--- config.mk ---
export PLATFORM = ihp-sg13g2
export DESIGN_NAME = mem_seq
export DESIGN_NICKNAME = d
export VERILOG_FILES = /design/src/rtl/hrm_pkg.sv /design/src/rtl/mem_seq.sv
export SDC_FILE = /design/constraint.sdc
export NUM_CORES = 1
export LEC_CHECK = 0
export BUFFER_PORTS_ARGS = -buffer_cell sg13g2_buf_2
export CORE_UTILIZATION = 33
export DETAILED_ROUTE_END_ITERATION = 8
export PLACE_DENSITY = 0.6
export RECOVER_POWER = 25
export SLEW_MARGIN = 20
export SYNTH_ARGS = -nofsm -noshare
export SYNTH_HDL_FRONTEND = slang
export SYNTH_SLANG_ARGS = --single-unit
--- constraint.sdc ---
create_clock -name clk -period 1 [get_ports clk]
set_input_delay 0.15 -clock clk [delete_from_list [all_inputs] [get_ports clk]]
set_output_delay 0.15 -clock clk [all_outputs]
set_load 0.02 [all_outputs]
--- src/rtl/hrm_pkg.sv ---
// hrm_pkg: shared types for the memory access sequencer
package hrm_pkg;
  typedef enum logic [2:0] {IDLE, LDA, PW, LDI, DW, WR, FIN} mem_seq_state_t;
endpackage

--- src/rtl/mem_seq.sv ---
// mem_seq: sequences srcA/wAR/wM/mmio strobes for direct and indirect data-memory accesses
module mem_seq
  import hrm_pkg::*;
#(
  parameter int         RD_LAT    = 1,
  parameter logic [7:0] MMIO_BASE = 8'hF0
) (
  input  logic       clk,
  input  logic       rst_n,
  input  logic       start,
  input  logic       wr,
  input  logic       indirect,
  input  logic [7:0] addr,
  input  logic [7:0] M,
  output logic       busy,
  output logic       done,
  output logic       srcA,
  output logic       wAR,
  output logic       wM,
  output logic       mmio,
  output logic [7:0] ADDR,
  output logic [7:0] ea
);
  localparam logic [2:0] LAT_M1 = 3'(RD_LAT - 1);
  mem_seq_state_t state_q, state_d;
  logic [2:0] cnt_q, cnt_d;
  logic       wr_q, wr_d, ind_q, ind_d;
  logic [7:0] addr_q, addr_d, ea_q, ea_d;
  // state, wait counter and latched request; reset drops every strobe at once
  always_ff @(posedge clk or negedge rst_n) begin
    if (!rst_n) begin
      state_q <= IDLE;
      cnt_q   <= '0;
      wr_q    <= 1'b0;
      ind_q   <= 1'b0;
      addr_q  <= '0;
      ea_q    <= '0;
    end else begin
      state_q <= state_d;
      cnt_q   <= cnt_d;
      wr_q    <= wr_d;
      ind_q   <= ind_d;
      addr_q  <= addr_d;
      ea_q    <= ea_d;
    end
  end
  // next state, counter reload on entry to a wait, and Moore strobe decode
  always_comb begin
    state_d = state_q;
    cnt_d   = cnt_q;
    wr_d    = wr_q;
    ind_d   = ind_q;
    addr_d  = addr_q;
    ea_d    = ea_q;
    case (state_q)
      IDLE: if (start) begin
        state_d = LDA;
        wr_d    = wr;
        ind_d   = indirect;
        addr_d  = addr;
        ea_d    = addr;
      end
      LDA: begin
        state_d = ind_q ? PW : (wr_q ? WR : DW);
        cnt_d   = LAT_M1;
      end
      PW: begin
        state_d = cnt_q == 3'd0 ? LDI : PW;
        cnt_d   = cnt_q == 3'd0 ? 3'd0 : cnt_q - 3'd1;
      end
      LDI: begin
        ea_d    = M;
        state_d = wr_q ? WR : DW;
        cnt_d   = LAT_M1;
      end
      DW: begin
        state_d = cnt_q == 3'd0 ? FIN : DW;
        cnt_d   = cnt_q == 3'd0 ? 3'd0 : cnt_q - 3'd1;
      end
      WR:      state_d = FIN;
      FIN:     state_d = IDLE;
      default: state_d = IDLE;
    endcase
    busy = state_q != IDLE;
    done = state_q == FIN;
    srcA = state_q == LDI;
    wAR  = state_q == LDA || state_q == LDI;
    wM   = state_q == WR;
    mmio = state_q == WR && ea_q >= MMIO_BASE;
  end
  assign ADDR = addr_q;
  assign ea   = ea_q;
endmodule

==> metrics.txt, run 1 <==
number of global-route vias before repair 1228; PD cells 1449 nW/um^2; overall power 4168 uW; vias per cell 6.041; area grow syn2layout 25.89%; n_diodes 0; fin crit share 96.85%; CP arrival 0.82 ns; IO Port Bufs 42; top_reg_cell synth dfrbpq_1; post-route minimum period 0.9685 ns; # rows 21; Total Routing Usage GR 5.054%; final worst setup slack 0.03154 ns; Hold-fix buffers, CTS 0; post-synthesis cell area 2284 sq um; CP max FO 4; CTS Buf Count 5; worst hold stages 2; leakage power 0.2439 uW; clock transition at the registers of the reported paths 0.04 ns; # H-tree levels 2; Clock Tree Root buf_4; die width 118.2 microns; Layout Nets 216; Detailed Route Iter0 Violations 88; required time of the critical path 0.85 ns; worst slew pin tran 0.2406 ns; 1st-pass router iterations 4; die height 118.2 microns; top-area cell type share of the netlist area 51.47%; most frequent cells in the layout buf_2, dfrbpq_1, buf_1, inv_1, and3_1; CTS Sinks 24; I/O pins 43; grt total ovfl 0; Placer Congestion 0.5149; CP endpoint kind output pin; #FFs+latches synth 24; top post-synthesis cells by area dfrbpq_1, and3_1, a221oi_1; Final setup viols 0; Core Region 6554 sq um; peak supply drop 0.01012 V; clk buf depth 2; Yosys cell types 27; CP startpoint kind flop; Pins Over Slew Limit 0; Starting Density 34.86%; max-fanout violation count 0; DRT antenna net count 0; RSZ-0062 raised after global routing yes; WS Path Type flop to output pin; Worst-Skew Late Latency 0.19 ns; # Taps 0; Syn Area/Cell 17.31 sq um; Worst R2R Start state_q[2]$_DFFE_PN0P_; Synth area leader dfrbpq_1; number of antenna violations at the first check in global routing 0; outcome finished clean; Worst Hold End wr_q$_DFFE_PN0P_; DRC viols 0; first-pass GRT wire length 7.855 mm; Synth Instances 132; Max Freq 1033 MHz; sequential element share of the synthesized area 51.47%; YS warnings 1; DR vias 1166; Hold Fails Final Rpt 0; RR Endpoint ea[3]$_DFFE_PN0P_; number of max-cap violations 0; post-place setup slack 0.05644 ns; Routed Wire Length 5.103 mm; DP HPWL 4.068 mm; largest net degree at the start of global routing 9; Setup Skew 0.001995 ns; Die ar. 13970 sq um; worst reg-to-reg path cell count 5; Worst slew margin 90.40%; net count after synthesis 153; Avg WL per Cell 26.44 microns; most common cell after layout, fill and taps aside buf_2; beginning of the worst hold path wr; CTS tree done; share of cells above drive strength 1 32.12%; hold crit path type input port to flop; R2R Setup Slk 0.07 ns
[logic make-up (layout without fill, tap and decap cells)]
logic type | after synthesis | count (layout) | share of synthesized area, %
DFF | 24 | 24 | 51.47
and+or+nand+nor | 54 | 54 | 24.62
AOI/OAI and AO/OA | 26 | 26 | 13.50
muxes | 2 | 2 | 1.589
xor gates and xnor gates | 1 | 1 | 0.6354
buffers and inverters | 25 | 86 | 8.181
[synthesized netlist by cell type, types with 2 or more instances]
| master | n |
|---|---|
| dfrbpq_1 | 24 |
| inv_1 | 14 |
| and3_1 | 12 |
| a221oi_1 | 9 |
| nand3_1 | 9 |
| o21ai_1 | 8 |
| a21o_1 | 6 |
| or3_1 | 6 |
| buf_1 | 5 |
| nand2_1 | 5 |
| buf_2 | 4 |
| nor2_1 | 4 |
| nand3b_1 | 3 |
| nor2b_1 | 3 |
| a21oi_1 | 2 |
| and2_1 | 2 |
| mux2_1 | 2 |
| nand2b_1 | 2 |
| nand4_1 | 2 |
| nor3_1 | 2 |
| or2_1 | 2 |
[worst max path at each step]
stage	from	endpoint	slack [ns]	cells after the start
final	state_q[0]$_DFFE_PN0P_	srcA	0.03	4
after floorplan	state_q[1]$_DFFE_PN0P_	ea[2]$_DFFE_PN0P_	0.09	5
after CTS	state_q[0]$_DFFE_PN0P_	busy	-0.01	4
after global placement	state_q[0]$_DFFE_PN0P_	srcA	0.1	4
after global routing	state_q[0]$_DFFE_PN0P_	srcA	-0.03	4
after detailed placement	state_q[0]$_DFFE_PN0P_	ea[3]$_DFFE_PN0P_	0.06	4
[per-layer routing]
| metal | vias up | wire (microns) | track usage [%] |
|---|---|---|---|
| Metal2 | 522 | 2636 | 12.34 |
| Metal3 | 37 | 2292 | 8.220 |
| Metal5 | - | 0 | 0 |
| Metal1 | 607 | - | - |
| Metal4 | 0 | 174 | 0.1700 |
[where the power goes]
group / switching, uW / internal (uW)
clock: 197 / 184
sequential: 157 / 1870
combinational: 951 / 806
[worst max-delay path, stage by stage (launching register included)]
cell	delay (ns)
dfrbpq_2	0.21
nor2b_2	0.14
buf_8	0.10
and2_1	0.08
buf_2	0.09
[timing repair]
| item | CTS | global route |
|---|---|---|
| setup buffers | 0 | 5 |
| setup endpoints to repair | 5 | 7 |
| pin swaps | 0 | 1 |
| resized for setup | 8 | 7 |
[flip-flops by register name (all words and copies together), names as in the netlist]
name / cells
cnt_q: 3
ea: 8
wr_q: 1
ind_q: 1
state_q: 3
ADDR: 8
[cell type report]
cell class | instances | area (sq um)
multi-input combinational | 83 | 936.2
clock buffer | 5 | 72.58
timing repair buffer | 67 | 611.5
inverter | 14 | 76.20
sequential | 24 | 1179
fill | 411 | 3678
[through the flow]
stage	util (%)	setup TNS [ns]	std cells	instance area, sq um	hold slack [ns]
floorplan	-	0	132	2284	0.2470
global placement	41.20	0	183	2700	0.2836
detailed placement	41.20	0	183	2700	0.2885
CTS	42.66	-0.02698	188	2796	0.1319
global route	43.88	-0.03166	193	2876	0.1436
finish	43.88	0	193	2876	0.1530
Note: power is estimated with default switching activity, not from simulation.
==> run 2: changes to the inputs <==
--- a/config.mk
+++ b/config.mk
@@ -5,7 +5,7 @@
 export SDC_FILE = /design/constraint.sdc
 export NUM_CORES = 1
 export LEC_CHECK = 0
-export BUFFER_PORTS_ARGS = -buffer_cell sg13g2_buf_2
+export BUFFER_PORTS_ARGS = -buffer_cell sg13g2_buf_1
 export CORE_UTILIZATION = 33
 export DETAILED_ROUTE_END_ITERATION = 8
 export PLACE_DENSITY = 0.6
==> run 2 against run 1 <==
Non-clock buffer count is 1 lower. Clock skew increased by 0.0035 ns. Final area shrank 1.7%. Sequential share of layout area increased by 0.77 points. Via count decreased by 3.1%. Clock-buffer cell count is the same. Cell count is 0.52% lower. Sequential power about the same. Hold slack worse by 0.0078 ns. Clock power grew 2%. First-iteration DRC count down 19%. Die area unchanged. Critical path type unchanged. Largest cell class unchanged. Largest power group unchanged. Highest routed layer unchanged.
==> metrics.txt, run 2 (synthesis results as in run 1) <==
worst hold stages 3; beginning of the worst hold path addr[0]; Die ar. 13970 sq um; wl on Metal2 2.605 mm; Final Cell Area 2827 sq um; WL Metal4 46 microns; DRC viols 0; Total Routing Usage GR 5.332%; post-place setup slack -0.02968 ns; DR vias 1130; share of cells above drive strength 1 14.58%; Avg WL per Cell 25.88 microns; DRT antenna net count 0; Setup Skew 0.005460 ns; R2R Setup Slk 0.07 ns; 1st-pass router iterations 4; CP max FO 7; Worst slew margin 89.28%; Metal3 routed WL 2.317 mm; PD cells 1450 nW/um^2; CP startpoint kind flop; Starting Density 34.86%; die height 118.2 microns; Worst R2R Start state_q[2]$_DFFE_PN0P_; RSZ-0062 raised after global routing yes; Final setup viols 0; Worst Hold End ADDR[0]$_DFFE_PN0P_; RR Endpoint ea[2]$_DFFE_PN0P_; number of global-route vias before repair 1242; number of max-cap violations 0; outcome finished clean; CTS tree done; hold crit path type input port to flop; max-fanout violation count 0; CP endpoint kind output pin; n_diodes 0; first-pass GRT wire length 8.208 mm; final worst setup slack 0.03169 ns; Layout Nets 215; IO Port Bufs 42; peak supply drop 0.01361 V; CTS Sinks 24; leakage power 0.2408 uW; Max Freq 1033 MHz; worst slew pin tran 0.2689 ns; Detailed Route Iter0 Violations 71; WS Path Type flop to output pin; clk buf depth 2; grt total ovfl 0; CP arrival 0.82 ns; die width 118.2 microns; Hold Fails Final Rpt 0; Core Region 6554 sq um; Pins Over Slew Limit 0; largest net degree at the start of global routing 9; # H-tree levels 2; # Taps 0; Routed Wire Length 4.969 mm; Worst-Skew Late Latency 0.19 ns; most frequent cells in the layout buf_1, dfrbpq_1, inv_1, and3_1, buf_2; Placer Congestion 0.4920; required time of the critical path 0.85 ns; DP HPWL 4.013 mm; fin crit share 96.83%; post-route minimum period 0.9683 ns; number of antenna violations at the first check in global routing 0; final hold slack 0.1452 ns; # rows 21; post-placement cell area 2622 sq um; most common cell after layout, fill and taps aside buf_1; vias per cell 5.885; I/O pins 43; area grow syn2layout 23.75%; Hold-fix buffers, CTS 0; clock transition at the registers of the reported paths 0.05 ns; worst reg-to-reg path cell count 5; Clock Tree Root buf_4; CTS Buf Count 5
==> run 2: per-layer routing <==
layer / global-route usage, % / up-vias / part of all wire [%]
Metal3: 8.323 / 13 / 47
Metal5: 0 / - / 0
Metal4: 0 / 0 / 0.93
Metal2: 13.67 / 512 / 52
Metal1: - / 605 / -
==> run 2: power breakdown <==
group	total (uW)	internal, uW	switching (uW)
clock	388	185	204
combinational	1660	754	908
sequential	2050	1880	173
total	4100	2820	1280
==> run 2: layout make-up <==
type / instances / area [sq um]
Clock buffer: 5 / 72.58
Fill cell: 434 / 3727
Inverter: 14 / 76.20
Multi-Input combinational cell: 83 / 936.2
Sequential cell: 24 / 1181
Timing Repair Buffer: 66 / 560.7
==> run 2: worst max-delay path by stage <==
stage	startpoint	to	slack (ns)	cells past startpoint
4_1_cts	state_q[2]$_DFFE_PN0P_	mmio	0.003	4
6_report	state_q[2]$_DFFE_PN0P_	mmio	0.03	4
3_3_place_gp	state_q[0]$_DFFE_PN0P_	ea[5]$_DFFE_PN0P_	0.05	4
2_1_floorplan	state_q[1]$_DFFE_PN0P_	ea[2]$_DFFE_PN0P_	0.09	5
5_1_grt	state_q[2]$_DFFE_PN0P_	mmio	-0.02	4
3_5_place_dp	state_q[0]$_DFFE_PN0P_	ea[2]$_DFFE_PN0P_	-0.03	4
==> run 2: repair_timing <==
| item | CTS | global route |
|---|---|---|
| endpoints found under the setup margin | 10 | 14 |
| pin swaps | 1 | 0 |
| setup buffers | 2 | 3 |
| gates resized for setup | 12 | 11 |
==> run 2: critical path, stage by stage, from the launching register on <==
cell and delay (ns):
dfrbpq_2 0.22, buf_8 0.09, nand2_1 0.09, nor3_2 0.11, buf_2 0.12
==> run 2: stage by stage <==
| stage | utilization, % | instances | total power (uW) | setup TNS [ns] |
|---|---|---|---|---|
| 2_1_floorplan | - | 132 | 3083 | 0 |
| 3_3_place_gp | 40.01 | 182 | 3471 | 0 |
| 3_5_place_dp | 40.01 | 182 | 3536 | -0.07125 |
| 4_1_cts | 41.89 | 189 | 4014 | 0 |
| 5_1_grt | 43.13 | 192 | 4396 | -0.04779 |
| 6_report | 43.13 | 192 | 4100 | 0 |
==> run 3: changes to the inputs <==
--- a/config.mk
+++ b/config.mk
@@ -5,10 +5,12 @@
 export SDC_FILE = /design/constraint.sdc
 export NUM_CORES = 1
 export LEC_CHECK = 0
+export ABC_AREA = 1
 export BUFFER_PORTS_ARGS = -buffer_cell sg13g2_buf_1
 export CORE_UTILIZATION = 33
+export CTS_CLUSTER_SIZE = 4
 export DETAILED_ROUTE_END_ITERATION = 8
-export PLACE_DENSITY = 0.6
+export PLACE_DENSITY = 0.61
 export RECOVER_POWER = 25
 export SLEW_MARGIN = 20
 export SYNTH_ARGS = -nofsm -noshare
==> run 3 against run 2 <==
Non-clock buffer count fell by 5. Flip-flop and latch count did not move. Utilization fell by 1.3 points. Worst setup slack got worse by 0.020 ns. Via count fell by 7.7%. Power fell by 8.0%. Critical path depth rose by 1. Sequential share of layout area rose by 2.0 points. Sequential power barely moved. Critical endpoint is now srcA. Largest cell class unchanged.
==> metrics.txt, run 3 <==
CTS tree done; Cell Chain, Critical Path buf_1 > nor2_2 > nand2_2 > inv_4 > buf_4; Die ar. 13600 sq um; largest net degree at the start of global routing 9; number of max-cap violations 0; post-synthesis cell area 2197 sq um; final hold slack 0.1297 ns; die width 116.6 microns; RSZ-0062 raised after global routing yes; Metal3 routed WL 2.206 mm; Filler Cell Count 418; vias per cell 5.215; # placed instances 187; Hold-fix buffers, CTS 0; IO Port Bufs 42; required time of the critical path 0.85 ns; final cell count without fillers 200; post-route minimum period 0.9881 ns; Worst slew margin 90.91%; Largest delay share family, worst path buffers and inverters; DRT antenna net count 0; Max stage delay cell, worst path dfrbpq_2; Hold Fails Final Rpt 0; overall power 3771 uW; DRC viols 0; I/O pins 43; top_reg_cell synth dfrbpq_1; Avg WL per Cell 22.72 microns; Pins Over Slew Limit 0; wl on Metal2 2.309 mm; peak supply drop 0.01083 V; outcome finished clean; number of global-route vias before repair 1127; post-place setup slack 0.04209 ns; Synth Instances 137; die height 116.6 microns; #FFs+latches synth 24; YS warnings 1; Placer Congestion 0.5890; worst slew pin tran 0.2278 ns; CP arrival 0.84 ns; # Taps 0; Core Region 6439 sq um; clock transition at the registers of the reported paths 0.05 ns; Final setup viols 0; Synth area leader dfrbpq_1; Syn Area/Cell 16.04 sq um; Total Routing Usage GR 4.714%; area grow syn2layout 22.71%; # H-tree levels 2; top post-synthesis cells by area dfrbpq_1, nand2_1, nand2_2; DR vias 1043; Max Freq 1012 MHz; Synth top cells by count nand2_1, dfrbpq_1, inv_1, nand2_2; fin crit share 98.81%; most frequent cells in the layout buf_1, nand2_1, dfrbpq_1, inv_1, nand2_2; Worst-Skew Late Latency 0.19 ns; n_diodes 0; WL Metal4 28 microns; number of antenna violations at the first check in global routing 0; # rows 21; 1st-pass router iterations 4; first-pass GRT wire length 7.012 mm; most frequent cell after synthesis nand2_1; Final TNS setup 0 ns; critical path's largest stage delay 0.20 ns; sequential element share of the synthesized area 53.51%; PD cells 1399 nW/um^2; share of cells above drive strength 1 19.50%; top-area cell type share of the netlist area 53.51%; Detailed Route Iter0 Violations 36; DP HPWL 3.636 mm; CP startpoint kind flop; Starting Density 34.12%; CTS Sinks 24; max-fanout violation count 0; CP max FO 5; Routed Wire Length 4.544 mm; Bufs and invs on worst path 3; CP endpoint kind output pin; CTS Buf Count 5; leakage power 0.2438 uW; Clock Tree Root buf_4; Setup Skew 0.004599 ns; hold crit path type input port to flop; clk buf depth 2; WS Path Type flop to output pin; Yosys cell types 19; Layout Nets 223; net count after synthesis 158; most common cell after layout, fill and taps aside buf_1; grt total ovfl 0; final worst setup slack 0.01187 ns
run 3: cell types whose count changed after synthesis, sizes merged, moves of 5 or more:
cell and change:
nand2 +33, buf -8, a21oi +8, a221oi -9, or3 -6, nand3 -5
nor2b +8, and3 -12, a21o -5, nor2 +6
run 3: worst paths after layout:
| kind | from | depth (start not counted) | slack [ns] | end |
|---|---|---|---|---|
| worst max-delay path | state_q[2]$_DFFE_PN0P_ | 5 | 0.01 | srcA |
| worst min-delay path | wr | 3 | 0.13 | wr_q$_DFFE_PN0P_ |
| worst max register to register | state_q[2]$_DFFE_PN0P_ | 7 | 0.07 | ea[6]$_DFFE_PN0P_ |
| worst min register to register | cnt_q[2]$_DFFE_PN0P_ | 2 | 0.29 | cnt_q[2]$_DFFE_PN0P_ |
| max in group asynchronous | rst_n | 2 | 0.46 | ADDR[4]$_DFFE_PN0P_ |
| min in group asynchronous | rst_n | 1 | 0.24 | ADDR[2]$_DFFE_PN0P_ |
run 3: timing repair:
action	4_1_cts	5_1_grt
setup buffers	1	7
resized for setup	9	6
setup endpoints to repair	3	10
pin swaps	1	4
run 3: per-layer routing:
metal	vias to the layer above	global-route usage (%)	part of all wire [%]
Metal2	458	11.26	51
Metal1	579	-	-
Metal5	-	0	0
Metal3	6	8.005	49
Metal4	0	0	0.62
run 3: area by class of cell:
class	count	area [sq um]	share of cell area (%)
timing repair buffer	61	497.1	18.44
sequential	24	1181	43.81
multi-input combinational	93	834.6	30.96
inverter	17	110.7	4.105
clock buffer	5	72.58	2.692
run 3: per-stage QoR:
step	utilization, %	instance area [sq um]
final	41.87	2696
after detailed placement	39.08	2517
after global routing	41.87	2696
after CTS	40.63	2616
after floorplan	-	2197
after global placement	39.08	2517
run 3: logic make-up after synthesis:
kind of cell    count (synthesis)  synth area share, %
flops                          24                53.51
compound gates                 22                9.249
buf+inv                        20                9.001
simple gates                   70                27.58
xor+xnor                        1               0.6606
run 3: report_power, final:
group / internal, uW / switching (uW)
Sequential: 1890 / 167
Clock: 184 / 200
Combinational: 508 / 823
run 3: worst reg2reg max path: stages, from the launching register on:
cell and delay [ns]:
dfrbpq_2 0.20, inv_4 0.04, buf_1 0.09, nand2_2 0.07
nor2_2 0.08, buf_1 0.19, a21oi_1 0.10, nand2_1 0.04
